==> config.mk <==
export PLATFORM = ihp-sg13g2
export DESIGN_NAME = i2cmb_wb_seq
export DESIGN_NICKNAME = d
export VERILOG_FILES = /design/src/rtl/i2cmb_wb_seq.sv
export SDC_FILE = /design/constraint.sdc
export NUM_CORES = 1
export LEC_CHECK = 0
export BUFFER_PORTS_ARGS = -buffer_cell sg13g2_buf_2
export CAP_MARGIN = 10
export CORE_MARGIN = 30
export CORE_UTILIZATION = 58
export CTS_CLUSTER_DIAMETER = 40
export DETAILED_ROUTE_END_ITERATION = 16
export GPL_TIMING_DRIVEN = 0
export PLACE_DENSITY = 0.85
export SKIP_CTS_REPAIR_TIMING = 1
export SLEW_MARGIN = 5
export SYNTH_ARGS = -nofsm -noshare
export SYNTH_HDL_FRONTEND = slang
export SYNTH_SLANG_ARGS = --single-unit
==> constraint.sdc <==
create_clock -name clk_i -period 1.6 [get_ports clk_i]
set_input_delay 0.08 -clock clk_i [delete_from_list [all_inputs] [get_ports clk_i]]
set_output_delay 0.08 -clock clk_i [all_outputs]
set_load 0.02 [all_outputs]
==> src/rtl/i2cmb_wb_seq.sv <==
// Purpose: sequences one I2C byte transfer (set bus, start, address, data, stop) through an IICMB core over Wishbone.
// Latency: per request, about 13 Wishbone accesses plus the core's irq delays; a stuck core gives up after TIMEOUT_CYCLES.
// Backpressure: req_ready_o is high only in IDLE, so requests stall while one is in flight; responses are a one-cycle strobe that cannot be stalled.
module i2cmb_wb_seq #(
  parameter int WB_ADDR_WIDTH  = 2,
  parameter int WB_DATA_WIDTH  = 8,
  parameter int TIMEOUT_CYCLES = 65535
) (
  input  logic                     clk_i,
  input  logic                     rst_i,
  input  logic                     req_valid_i,
  output logic                     req_ready_o,
  input  logic [3:0]               req_bus_i,
  input  logic [6:0]               req_addr_i,
  input  logic                     req_rw_i,
  input  logic [7:0]               req_data_i,
  output logic                     rsp_valid_o,
  output logic [7:0]               rsp_data_o,
  output logic [2:0]               rsp_status_o,
  output logic                     cyc_o,
  output logic                     stb_o,
  output logic                     we_o,
  output logic [WB_ADDR_WIDTH-1:0] adr_o,
  output logic [WB_DATA_WIDTH-1:0] dat_o,
  input  logic [WB_DATA_WIDTH-1:0] dat_i,
  input  logic                     ack_i,
  input  logic                     irq_i
);

  // Controller states
  localparam logic [2:0] S_INIT        = 3'd0;
  localparam logic [2:0] S_IDLE        = 3'd1;
  localparam logic [2:0] S_WB_XFER     = 3'd2;
  localparam logic [2:0] S_WAIT_IRQ    = 3'd3;
  localparam logic [2:0] S_READ_STATUS = 3'd4;
  localparam logic [2:0] S_DECODE      = 3'd5;
  localparam logic [2:0] S_RESP        = 3'd6;

  // Which register access WB_XFER performs
  localparam logic [2:0] OP_DPR_W   = 3'd0;
  localparam logic [2:0] OP_CMD_W   = 3'd1;
  localparam logic [2:0] OP_DPR_R   = 3'd2;
  localparam logic [2:0] OP_CSR_OFF = 3'd3;
  localparam logic [2:0] OP_CSR_ON  = 3'd4;

  // Request steps
  localparam logic [2:0] ST_BUS   = 3'd0;
  localparam logic [2:0] ST_START = 3'd1;
  localparam logic [2:0] ST_ADDR  = 3'd2;
  localparam logic [2:0] ST_DATA  = 3'd3;
  localparam logic [2:0] ST_RDDPR = 3'd4;
  localparam logic [2:0] ST_STOP  = 3'd5;

  // Response codes
  localparam logic [2:0] RS_OK  = 3'd0;
  localparam logic [2:0] RS_NAK = 3'd1;
  localparam logic [2:0] RS_AL  = 3'd2;
  localparam logic [2:0] RS_ERR = 3'd3;
  localparam logic [2:0] RS_TMO = 3'd4;

  localparam int TW = (TIMEOUT_CYCLES < 2) ? 1 : $clog2(TIMEOUT_CYCLES);

  // Steps that load DPR before their command start with a DPR write; the read-back step is a DPR read.
  function automatic logic [2:0] first_op(input logic [2:0] s, input logic rw);
    if (s == ST_BUS || s == ST_ADDR || (s == ST_DATA && !rw)) return OP_DPR_W;
    else if (s == ST_RDDPR) return OP_DPR_R;
    else return OP_CMD_W;
  endfunction

  logic [2:0]               state_q, state_d;
  logic [2:0]               op_q, op_d;
  logic [2:0]               step_q, step_d;
  logic [3:0]               bus_q, bus_d;
  logic [6:0]               addr_q, addr_d;
  logic                     rw_q, rw_d;
  logic [7:0]               wdata_q, wdata_d;
  logic [7:0]               rd_data_q, rd_data_d;
  logic [2:0]               stat_q, stat_d;
  logic [3:0]               cmdr_q, cmdr_d;     // DON, NAK, AL, ERR
  logic [TW-1:0]            tmo_q, tmo_d;
  logic                     cyc_q, cyc_d;
  logic                     we_q, we_d;
  logic [WB_ADDR_WIDTH-1:0] adr_q, adr_d;
  logic [WB_DATA_WIDTH-1:0] dat_q, dat_d;
  logic                     rsp_valid_q, rsp_valid_d;
  logic [7:0]               rsp_data_q, rsp_data_d;
  logic [2:0]               rsp_status_q, rsp_status_d;

  logic                     acc_we;
  logic [1:0]               acc_adr;
  logic [7:0]               acc_dat;
  logic [2:0]               cmd_code;
  logic [2:0]               nstep;
  logic                     wb_done;

  // Decode the access that the current state/op/step should put on the bus
  always_comb begin
    acc_we  = 1'b1;
    acc_adr = 2'd0;
    acc_dat = 8'h00;
    case (step_q)
      ST_BUS:   cmd_code = 3'b110;
      ST_START: cmd_code = 3'b100;
      ST_ADDR:  cmd_code = 3'b001;
      ST_DATA:  cmd_code = rw_q ? 3'b011 : 3'b001;
      default:  cmd_code = 3'b101;
    endcase
    if (state_q == S_INIT) begin
      acc_dat = 8'hC0;
    end else if (state_q == S_READ_STATUS) begin
      acc_we  = 1'b0;
      acc_adr = 2'd2;
    end else begin
      case (op_q)
        OP_DPR_W: begin
          acc_adr = 2'd1;
          if (step_q == ST_BUS)       acc_dat = {4'h0, bus_q};
          else if (step_q == ST_ADDR) acc_dat = {addr_q, rw_q};
          else                        acc_dat = wdata_q;
        end
        OP_CMD_W: begin
          acc_adr = 2'd2;
          acc_dat = {5'b00000, cmd_code};
        end
        OP_DPR_R: begin
          acc_we  = 1'b0;
          acc_adr = 2'd1;
        end
        OP_CSR_OFF: acc_dat = 8'h00;
        default:    acc_dat = 8'hC0;
      endcase
    end
  end

  // Main sequencer: launch/complete Wishbone accesses and walk the request steps
  always_comb begin
    state_d      = state_q;
    op_d         = op_q;
    step_d       = step_q;
    bus_d        = bus_q;
    addr_d       = addr_q;
    rw_d         = rw_q;
    wdata_d      = wdata_q;
    rd_data_d    = rd_data_q;
    stat_d       = stat_q;
    cmdr_d       = cmdr_q;
    tmo_d        = tmo_q;
    cyc_d        = cyc_q;
    we_d         = we_q;
    adr_d        = adr_q;
    dat_d        = dat_q;
    rsp_valid_d  = 1'b0;
    rsp_data_d   = rsp_data_q;
    rsp_status_d = rsp_status_q;
    nstep        = step_q + 3'd1;
    wb_done      = cyc_q & ack_i;

    // Bus-owning states: raise the access when idle, drop it for a cycle once acked
    if (state_q == S_INIT || state_q == S_WB_XFER || state_q == S_READ_STATUS) begin
      if (!cyc_q) begin
        cyc_d = 1'b1;
        we_d  = acc_we;
        adr_d = WB_ADDR_WIDTH'(acc_adr);
        dat_d = WB_DATA_WIDTH'(acc_dat);
      end else if (ack_i) begin
        cyc_d = 1'b0;
      end
    end

    case (state_q)
      S_INIT: begin
        if (wb_done) state_d = S_IDLE;
      end
      S_IDLE: begin
        if (req_valid_i) begin
          bus_d     = req_bus_i;
          addr_d    = req_addr_i;
          rw_d      = req_rw_i;
          wdata_d   = req_data_i;
          step_d    = ST_BUS;
          op_d      = OP_DPR_W;
          stat_d    = RS_OK;
          rd_data_d = 8'h00;
          state_d   = S_WB_XFER;
        end
      end
      S_WB_XFER: begin
        if (wb_done) begin
          case (op_q)
            OP_DPR_W: op_d = OP_CMD_W;
            OP_CMD_W: begin
              tmo_d   = '0;
              state_d = S_WAIT_IRQ;
            end
            OP_DPR_R: begin
              rd_data_d = dat_i[7:0];
              step_d    = ST_STOP;
              op_d      = OP_CMD_W;
            end
            OP_CSR_OFF: op_d = OP_CSR_ON;
            default:    state_d = S_RESP;
          endcase
        end
      end
      S_WAIT_IRQ: begin
        if (irq_i) begin
          state_d = S_READ_STATUS;
        end else if (tmo_q == TW'(TIMEOUT_CYCLES - 1)) begin
          // Core is stuck: bounce its enable to reset it, then report
          stat_d    = RS_TMO;
          rd_data_d = 8'h00;
          op_d      = OP_CSR_OFF;
          state_d   = S_WB_XFER;
        end else begin
          tmo_d = tmo_q + TW'(1);
        end
      end
      S_READ_STATUS: begin
        if (wb_done) begin
          cmdr_d  = dat_i[7:4];
          state_d = S_DECODE;
        end
      end
      S_DECODE: begin
        if (cmdr_q[1]) begin
          stat_d  = RS_AL;
          state_d = S_RESP;
        end else if (cmdr_q[0]) begin
          stat_d  = RS_ERR;
          state_d = S_RESP;
        end else if (cmdr_q[2] && (step_q == ST_ADDR || step_q == ST_DATA)) begin
          // Slave refused a byte: still release the bus with STOP
          stat_d    = RS_NAK;
          rd_data_d = 8'h00;
          step_d    = ST_STOP;
          op_d      = OP_CMD_W;
          state_d   = S_WB_XFER;
        end else if (cmdr_q[3] || cmdr_q[2]) begin
          if (step_q == ST_STOP) begin
            state_d = S_RESP;
          end else begin
            if (step_q == ST_DATA && !rw_q) nstep = ST_STOP;
            step_d  = nstep;
            op_d    = first_op(nstep, rw_q);
            state_d = S_WB_XFER;
          end
        end else begin
          // irq without any status bit: treat as a core error
          stat_d  = RS_ERR;
          state_d = S_RESP;
        end
      end
      S_RESP: begin
        rsp_valid_d  = 1'b1;
        rsp_data_d   = rd_data_q;
        rsp_status_d = stat_q;
        state_d      = S_IDLE;
      end
      default: state_d = S_INIT;
    endcase
  end

  // State registers; reset drops the bus cycle immediately and restarts at INIT
  always_ff @(posedge clk_i or negedge rst_i) begin
    if (!rst_i) begin
      state_q      <= S_INIT;
      op_q         <= OP_DPR_W;
      step_q       <= ST_BUS;
      bus_q        <= '0;
      addr_q       <= '0;
      rw_q         <= 1'b0;
      wdata_q      <= '0;
      rd_data_q    <= '0;
      stat_q       <= RS_OK;
      cmdr_q       <= '0;
      tmo_q        <= '0;
      cyc_q        <= 1'b0;
      we_q         <= 1'b0;
      adr_q        <= '0;
      dat_q        <= '0;
      rsp_valid_q  <= 1'b0;
      rsp_data_q   <= '0;
      rsp_status_q <= '0;
    end else begin
      state_q      <= state_d;
      op_q         <= op_d;
      step_q       <= step_d;
      bus_q        <= bus_d;
      addr_q       <= addr_d;
      rw_q         <= rw_d;
      wdata_q      <= wdata_d;
      rd_data_q    <= rd_data_d;
      stat_q       <= stat_d;
      cmdr_q       <= cmdr_d;
      tmo_q        <= tmo_d;
      cyc_q        <= cyc_d;
      we_q         <= we_d;
      adr_q        <= adr_d;
      dat_q        <= dat_d;
      rsp_valid_q  <= rsp_valid_d;
      rsp_data_q   <= rsp_data_d;
      rsp_status_q <= rsp_status_d;
    end
  end

  assign req_ready_o  = (state_q == S_IDLE);
  assign cyc_o        = cyc_q;
  assign stb_o        = cyc_q;
  assign we_o         = we_q;
  assign adr_o        = adr_q;
  assign dat_o        = dat_q;
  assign rsp_valid_o  = rsp_valid_q;
  assign rsp_data_o   = rsp_data_q;
  assign rsp_status_o = rsp_status_q;

endmodule

==> flow_metrics.py, run 1 <==
metrics = {
    "detailed_routing": {
        "initialDrtViolationCount": 242,
        "first_pass_iters": 5,
        "wl_metal4_um": 850,
        "drc": 0,
        "wl_um": 17100,
        "route.metal3.wl_um": 7020,
        "antenna_left": 0,
        "num_vias": 3859,
        "wl_metal2_um": 9180,
        "routed_via_density": 6.65,
        "wl_per_cell_um": 29.5,
    },
    "floorplan": {
        "fp.dieH_um": 177,
        "start_util": 0.604,
        "pin_count": 59,
        "fp-row-count": 30,
        "die_w_um": 177,
        "tap-cell-count": 0,
        "die-area_um2": 31400,
        "placeableCoreArea_um2": 13200,
    },
    "clocking": {
        "htreeDepth": 4,
        "clock-root-buffer": "buf_4",
        "clkTransAtPathRegs_ns": 0.03,
        "cts_buffers": 17,
        "clock_path_buffers": 2,
        "clock_latency_ns": 0.33,
        "cts.sinks": 84,
        "tritoncts": "done",
    },
    "timing": {
        "finalCritPeriodShare": 0.943,
        "max-slew-margin-rel": 0.883,
        "max_slew.worst_pin.slew_ns": 0.292,
        "period_needed_ns": 1.51,
        "clock_skew_ns": 0.00328,
        "drv_fanout": 1,
        "setup_viol": 0,
        "rsz0062_at_grt": "no",
        "final_max_slew_viol_count": 0,
        "hold_viol": 0,
        "clock.fmax_mhz": 663,
    },
    "power": {
        "irDropWorstVdd_mv": 12.5,
        "power_w": 0.00852,
        "p_switching_w": 0.00236,
        "clkPwrFrac": 0.158,
        "cellPowerDensity_nw_per_um2": 882,
        "cell_internal_pwr_w": 0.00616,
        "power_frac_seq": 0.505,
        "p_leak_nw": 303,
        "p_sw_frac": 0.277,
        "comb_power_share": 0.337,
    },
    "status": {
        "outcome": "finished with violations",
        "violations": "max-fanout violations",
    },
    "placement": {
        "io_buffer_count": 57,
        "place_inst": 523,
        "dp_hpwl_um": 12700,
        "finalWeightedCongestion": 0.507,
    },
    "synthesis": {
        "synthesis.yosys.warnings": 1,
        "syn_inst": 435,
        "synthTopCellsByArea": "dfrbpq_1 52%, mux2_1 13%, o21ai_1 5.3%, nor2_1 3.0%, nand2_1 2.6%",
        "yosysUniqueCellTypes": 33,
        "synth_area_um2": 7990,
        "synth_top_area_share": 0.515,
        "yosys_register_bits": 84,
        "synth_area_per_cell_um2": 18.4,
        "yosysSeqAreaShare": 0.515,
        "yosysTopAreaCell": "dfrbpq_1",
        "synth_fp_nets": 468,
    },
    "worst_setup_path": {
        "r2r-start": "step_q[0]$_DFFE_PN0P_",
        "worstPathArrival_ns": 1.72,
        "r2r_setup_slack_ns": 0.09,
        "path_max_fanout": 8,
        "required_ns": 1.81,
        "reg2reg_depth": 7,
        "max_stage_delay_ns": 0.23,
        "crit_type": "flop to flop",
        "cp_cell_sequence": "buf_4, buf_1, nor2b_1, a21oi_1, o21ai_1, or3_1, mux2_1",
        "worstReg2RegEnd": "op_q[0]$_DFFE_PN0P_",
        "slowest_stage": "o21ai_1",
        "crit_path_end": "op_q[0]$_DFFE_PN0P_",
        "end_kind": "flop",
        "crit_path_start": "step_q[0]$_DFFE_PN0P_",
        "startpoint_type": "flop",
    },
    "layout": {
        "area_growth_pct": 20.9,
        "antenna_cells": 0,
        "multi_input_area_um2": 3410,
        "nFillCells": 538,
        "fin_cells": 580,
        "ff_latch_area_um2": 4120,
        "finalNetCount": 603,
        "drive_gt1_frac": 0.193,
    },
    "global_routing": {
        "grt_pass1_vias": 3752,
        "grt_pass1_wl_um": 24900,
        "antenna_found_initial": 0,
        "grt_max_degree": 17,
        "gr-usage-all-layers": 0.0690,
        "gr-total-overflow": 0,
    },
    "flow_run": {
        "max_cap_violations": 0,
    },
    "min_path": {
        "hold_path_class": "input pin to flop",
    },
}
-- worst min path at each step --
stage / from / depth (start not counted) / slack [ns] / endpoint
floorplan: rst_i / 0 / 0.18 / addr_q[0]$_DFFE_PN0P_
finish: dat_i[1] / 3 / 0.02 / rd_data_q[1]$_DFFE_PN0P_
global placement: req_addr_i[0] / 2 / 0.27 / addr_q[0]$_DFFE_PN0P_
CTS: req_addr_i[1] / 2 / -0.08 / addr_q[1]$_DFFE_PN0P_
detailed placement: req_addr_i[1] / 2 / 0.27 / addr_q[1]$_DFFE_PN0P_
global route: dat_i[0] / 3 / -0.0007 / rd_data_q[0]$_DFFE_PN0P_
-- worst max-delay path, delay by kind of cell (launching register included) --
kind,cells,cell delay [ns]
AND/OR/NAND/NOR,2,0.39
multiplexers,1,0.17
flip-flops,1,0.18
buffers and inverters,2,0.25
AO/OA/AOI/OAI,2,0.40
-- sequential cells by signal, indices dropped and copies added (netlist names), 4 cells and up --
name,count
addr_q,7
rd_data_q,8
tmo_q,16
cmdr_q,4
wdata_q,8
dat_o,8
bus_q,4
rsp_data_o,8
-- cell type report --
class / count / share of cell area
plain buffers: 34 / 0.0432
repair buffers: 116 / 0.123
clock buffers: 17 / 0.0406
inverters: 11 / 0.00620
clock inverters: 12 / 0.00677
multi-input cells: 306 / 0.354
flip-flops and latches: 84 / 0.426
-- cell usage in the layout (no fill, tap or decap), types with 3 or more instances in the layout --
cell type,count
buf_8,20
dlygate4sd3_1,26
nand2b_1,6
nand3_1,14
buf_4,7
a21o_1,10
or4_1,4
and2_1,13
nor2_1,32
buf_2,75
inv_1,23
a22oi_1,4
or2_1,7
nor3_1,13
dfrbpq_1,84
nand2_1,29
nor2b_1,9
nor4_1,5
mux2_1,59
a221oi_1,5
nand3b_1,5
a21oi_1,23
buf_1,38
and3_1,3
o21ai_1,47
nand4_1,6
-- Yosys cell counts --
master and instances:
a21oi_2 1, nand2b_1 7, buf_4 6, buf_1 10, nor4_1 6, nor2b_2 1
o21ai_1 47, a21oi_1 23, a221oi_1 5, nor2_1 33, nand2_1 29, a22oi_1 4
nand3b_1 5, buf_16 1, dfrbpq_1 84, a21o_1 10, nor3_1 13, mux2_1 59
inv_1 11, buf_2 13, or3_1 2, and4_1 1, nor2b_1 9, and3_1 3
nand3_1 14, or4_1 4, and2_1 13, nand4_1 6, nor3_2 2, nor4_2 1
or2_1 7, nor2_2 1, buf_8 4
-- logic make-up (layout without fill, tap and decap cells) --
| logic type | Yosys count | in the layout | synth area share |
|---|---|---|---|
| AOI/OAI and AO/OA | 90 | 90 | 0.112 |
| buffers and inverters | 45 | 190 | 0.0598 |
| DFF | 84 | 84 | 0.515 |
| muxes | 59 | 59 | 0.134 |
| and+or+nand+nor | 157 | 157 | 0.179 |
-- power by group through the flow --
stage | logic [W] | clock network [W] | registers (W)
after CTS | 0.00279 | 0.00136 | 0.00430
after floorplan | 0.00188 | 0 | 0.00435
after global routing | 0.00308 | 0.00143 | 0.00437
after global placement | 0.00257 | 0 | 0.00429
after detailed placement | 0.00275 | 0 | 0.00433
final | 0.00287 | 0.00134 | 0.00430
-- routing by layer --
metal | GRT usage | up-vias | part of all wire
Metal5 | 0 | - | 0.0026
Metal4 | 0.00170 | 9 | 0.050
Metal3 | 0.104 | 155 | 0.41
Metal2 | 0.178 | 1819 | 0.54
Metal1 | - | 1876 | -
-- metrics by stage --
stage / instance area (um^2) / hold slack [ns] / setup WS (ns) / TNS, ns / utilization
after global placement: 8500 / 0.268 / 0.242 / 0 / 0.643
after global routing: 9650 / -0.000683 / 0.00642 / 0 / 0.730
final: 9650 / 0.0197 / 0.0917 / 0 / 0.730
after CTS: 9180 / -0.0794 / -0.0544 / -0.312 / 0.694
after floorplan: 7990 / 0.177 / 0.428 / 0 / -
after detailed placement: 8730 / 0.271 / -0.0322 / -0.172 / 0.660
(Power assumes the default switching activity.)
==> run 2, diff against run 1 <==
Settings changed: CORE_ASPECT_RATIO set to 1.75.
==> flow_metrics.py, run 2 (synthesis gave the netlist of run 1 again) <==
metrics = {
    "placement": {
        "dp_hpwl_um": 12700,
        "place_inst": 523,
        "finalWeightedCongestion": 0.514,
        "io_buffer_count": 57,
    },
    "floorplan": {
        "placeableCoreArea_um2": 13700,
        "fp.dieH_um": 215,
        "tap-cell-count": 0,
        "fp-row-count": 41,
        "die_w_um": 149,
        "die-area_um2": 32000,
        "start_util": 0.583,
        "pin_count": 59,
    },
    "layout": {
        "drive_gt1_frac": 0.192,
        "final_common_cell": "dfrbpq_1",
        "final_cell_mix": "84 x dfrbpq_1, 72 x buf_2, 59 x mux2_1",
        "largest_register_ffs": 16,
        "regMostFlops": "tmo_q",
        "fin_cells": 577,
        "finalNetCount": 600,
        "antenna_cells": 0,
        "fin_util": 0.728,
        "area_growth_pct": 24.8,
    },
    "detailed_routing": {
        "initialDrtViolationCount": 300,
        "wl_metal4_um": 914,
        "routed_via_density": 6.62,
        "wl_um": 16800,
        "first_pass_iters": 4,
        "wl_per_cell_um": 29.2,
        "num_vias": 3822,
        "antenna_left": 0,
        "drc": 0,
        "wl_metal2_um": 9790,
        "route.metal3.wl_um": 6130,
    },
    "global_routing": {
        "grt_max_degree": 17,
        "grt_pass1_wl_um": 25000,
        "gr-total-overflow": 0,
        "grt_pass1_vias": 3625,
        "antenna_found_initial": 0,
        "gr-usage-all-layers": 0.0704,
    },
    "timing": {
        "clock_skew_ns": 0.0161,
        "max_slew.worst_pin.slew_ns": 0.271,
        "finalCritPeriodShare": 0.949,
        "whs_ns": 0.00306,
        "hold_viol": 0,
        "clock.fmax_mhz": 658,
        "period_needed_ns": 1.52,
        "max-slew-margin-rel": 0.892,
        "drv_fanout": 1,
        "final_max_slew_viol_count": 0,
        "tns_ns": 0,
        "setup_viol": 0,
    },
    "clocking": {
        "clock_latency_ns": 0.30,
        "cts.sinks": 84,
        "clock-root-buffer": "buf_8",
        "clkTransAtPathRegs_ns": 0.03,
        "htreeDepth": 4,
        "cts_buffers": 17,
        "clock_path_buffers": 2,
        "tritoncts": "done",
    },
    "worst_setup_path": {
        "crit_type": "flop to flop",
        "startpoint_type": "flop",
        "worstPathArrival_ns": 1.68,
        "required_ns": 1.76,
        "end_kind": "flop",
        "path_max_fanout": 8,
    },
    "power": {
        "p_leak_nw": 318,
        "cellPowerDensity_nw_per_um2": 938,
        "irDropWorstVdd_mv": 11.5,
    },
    "status": {
        "outcome": "finished with violations",
        "violations": "max-fanout violations",
    },
    "min_path": {
        "hold_path_class": "input pin to flop",
    },
    "flow_run": {
        "max_cap_violations": 0,
    },
}
-- run 2: final cells by class --
type / instances / area (um^2)
Clock buffer: 17 / 749
Sequential cell: 84 / 4120
Timing Repair Buffer: 113 / 1140
Fill cell: 570 / 3720
Buffer: 34 / 423
Clock inverter: 12 / 65.3
Multi-Input combinational cell: 306 / 3420
Inverter: 11 / 59.9
-- run 2: report_power, final --
group | internal, W | switching (W) | total, W
Combinational | 0.00140 | 0.00143 | 0.00283
Sequential | 0.00399 | 0.000328 | 0.00431
Clock | 0.00152 | 0.000685 | 0.00220
Total | 0.00690 | 0.00244 | 0.00934
-- run 2: final timing paths --
check | start | endpoint | slack (ns) | depth (start not counted)
max | state_q[2]$_DFFE_PN0P_ | tmo_q[2]$_DFFE_PN0P_ | 0.08 | 12
min | dat_i[5] | cmdr_q[1]$_DFFE_PN0P_ | 0.003 | 2
max reg2reg | state_q[2]$_DFFE_PN0P_ | tmo_q[2]$_DFFE_PN0P_ | 0.08 | 12
min reg2reg | stat_q[1]$_DFFE_PN0P_ | stat_q[1]$_DFFE_PN0P_ | 0.29 | 2
max in group asynchronous | rst_i | rsp_data_o[1]$_DFFE_PN0P_ | 0.76 | 5
min in group asynchronous | rst_i | cyc_o$_DFFE_PN0P_ | 0.34 | 3
-- run 2: layer usage --
metal	share of wire	global-route usage
Metal2	0.58	0.203
Metal3	0.36	0.0902
Metal4	0.054	0.00215
Metal5	0.00030	0
-- run 2: critical path: stages, from the launching register on --
cell	delay (ns)
dfrbpq_1	0.17
buf_4	0.07
buf_2	0.11
nand3b_1	0.12
buf_4	0.11
nor2_1	0.08
buf_4	0.12
buf_4	0.12
a21oi_2	0.05
buf_4	0.11
buf_2	0.12
o21ai_1	0.13
o21ai_1	0.08
-- run 2: stage by stage --
stage          total power (W)  cell area [um^2]  setup slack (ns)
2_1_floorplan          0.00623              7990             0.428
3_3_place_gp           0.00689              8500             0.188
3_5_place_dp           0.00706              8730            -0.157
4_1_cts                0.00929              9540            -0.190
5_1_grt                0.00974              9960           -0.0376
6_report               0.00934              9960            0.0812
==> run 3, diff against run 2 <==
Settings changed: SETUP_SLACK_MARGIN set to 0.3.
==> flow_metrics.py, run 3 (synthesis gave the netlist of run 1 again) <==
metrics = {
    "status": {
        "outcome": "finished with violations",
        "violations": "max-fanout violations",
    },
    "timing": {
        "worst_slack_ns": 0.238,
        "final_max_slew_viol_count": 0,
        "max_slew.worst_pin.slew_ns": 0.277,
        "period_needed_ns": 1.36,
        "hold_viol": 0,
        "finalCritPeriodShare": 0.851,
        "rsz0062_at_grt": "yes",
        "setup_viol": 0,
        "max-slew-margin-rel": 0.890,
        "clock_skew_ns": 0.0152,
        "drv_fanout": 1,
        "clock.fmax_mhz": 734,
    },
    "global_routing": {
        "grt_max_degree": 17,
        "gr-usage-all-layers": 0.0704,
        "grt_pass1_vias": 3625,
        "gr-total-overflow": 0,
        "grt_pass1_wl_um": 25000,
        "antenna_found_initial": 0,
    },
    "flow_run": {
        "max_cap_violations": 0,
    },
    "layout": {
        "final_cell_mix": "80 x dfrbpq_1, 77 x buf_2, 59 x mux2_1",
        "regMostFlops": "tmo_q",
        "finalNetCount": 634,
        "antenna_cells": 0,
        "drive_gt1_frac": 0.245,
        "largest_register_ffs": 16,
        "area_growth_pct": 33.2,
        "final_common_cell": "dfrbpq_1",
        "fin_cells": 611,
    },
    "clocking": {
        "cts.sinks": 84,
        "clkTransAtPathRegs_ns": 0.03,
        "clock_path_buffers": 2,
        "cts_buffers": 17,
        "tritoncts": "done",
        "htreeDepth": 4,
        "clock-root-buffer": "buf_8",
        "clock_latency_ns": 0.30,
    },
    "detailed_routing": {
        "first_pass_iters": 5,
        "antenna_left": 0,
        "routed_via_density": 6.68,
        "wl_metal2_um": 10400,
        "wl_metal4_um": 1080,
        "highest_layer": "Metal5",
        "drc": 0,
        "initialDrtViolationCount": 299,
        "wl_um": 18200,
        "wl_per_cell_um": 29.7,
        "num_vias": 4080,
        "route.metal3.wl_um": 6640,
    },
    "floorplan": {
        "tap-cell-count": 0,
        "die_w_um": 149,
        "fp-row-count": 41,
        "placeableCoreArea_um2": 13700,
        "fp.dieH_um": 215,
        "die-area_um2": 32000,
        "pin_count": 59,
        "start_util": 0.583,
    },
    "min_path": {
        "whs_endpoint": "cmdr_q[1]$_DFFE_PN0P_",
        "holdCritStartpoint": "dat_i[5]",
        "whs_path_depth": 2,
        "hold_path_class": "input pin to flop",
    },
    "power": {
        "cell_internal_pwr_w": 0.00729,
        "clkPwrFrac": 0.222,
        "irDropWorstVdd_mv": 11.0,
        "power_frac_seq": 0.437,
        "p_leak_nw": 299,
        "comb_power_share": 0.341,
        "p_switching_w": 0.00262,
        "cellPowerDensity_nw_per_um2": 932,
        "p_sw_frac": 0.264,
    },
    "placement": {
        "io_buffer_count": 57,
        "dp_hpwl_um": 12700,
        "pre_cts_ws_ns": -0.157,
        "finalWeightedCongestion": 0.514,
        "place_inst": 523,
    },
    "worst_setup_path": {
        "startpoint_type": "flop",
        "reg2reg_depth": 8,
        "crit_type": "flop to flop",
        "worstReg2RegEnd": "rd_data_q[5]$_DFFE_PN0P_",
        "path_max_fanout": 8,
        "end_kind": "flop",
        "r2r_setup_slack_ns": 0.24,
        "r2r-start": "tmo_q[0]$_DFFE_PN0P_",
        "worstPathArrival_ns": 1.54,
        "required_ns": 1.77,
    },
}
run 3: routing by layer:
layer,track usage,vias to the layer above
Metal4,0.00215,7
Metal1,-,1940
Metal5,0,-
Metal3,0.0902,191
Metal2,0.203,1942
run 3: per-stage QoR:
stage	TNS (ns)	power [W]	area, um^2	util	hold WS, ns
finish	0	0.00991	10600	0.777	0.00706
floorplan	0	0.00623	7990	-	0.177
detailed placement	-1.28	0.00706	8730	0.638	0.270
CTS	-1.66	0.00929	9540	0.697	-0.0485
global route	0	0.0103	10600	0.777	-0.0000543
global placement	0	0.00689	8500	0.621	0.268
run 3: critical path, stage by stage, from the launching register on:
cell	delay, ns
dfrbpq_2	0.19
buf_8	0.08
buf_16	0.07
nand3b_1	0.17
nor4_2	0.19
a221oi_1	0.15
nor3_2	0.12
buf_8	0.12
mux2_1	0.16
run 3: how the worst max path moves through the flow:
stage                                     endpoint  slack (ns)                   start  cells after the start
after floorplan           rd_data_q[0]$_DFFE_PN0P_        0.43    tmo_q[0]$_DFFE_PN0P_                      7
final                     rd_data_q[5]$_DFFE_PN0P_        0.24    tmo_q[0]$_DFFE_PN0P_                      8
after CTS                    tmo_q[13]$_DFFE_PN0P_       -0.19  state_q[2]$_DFFE_PN0P_                     12
after global routing         stat_q[0]$_DFFE_PN0P_        0.17    tmo_q[0]$_DFFE_PN0P_                      8
after global placement    rd_data_q[3]$_DFFE_PN0P_        0.19    tmo_q[8]$_DFFE_PN0P_                      6
after detailed placement     tmo_q[13]$_DFFE_PN0P_       -0.16  state_q[2]$_DFFE_PN0P_                     12
run 3: power groups by stage:
stage / clock network, W / logic, W / registers [W]
3_5_place_dp: 0 / 0.00273 / 0.00433
6_report: 0.00220 / 0.00338 / 0.00433
4_1_cts: 0.00221 / 0.00276 / 0.00432
3_3_place_gp: 0 / 0.00259 / 0.00430
5_1_grt: 0.00230 / 0.00362 / 0.00440
2_1_floorplan: 0 / 0.00188 / 0.00435
run 3: layout make-up:
cell class	instances	area, um^2
sequential	84	4120
multi-input combinational	306	3510
fill	486	3060
timing repair buffer	147	1650
clock buffer	17	749
buffer	34	479
clock inverter	12	65.3
inverter	11	59.9
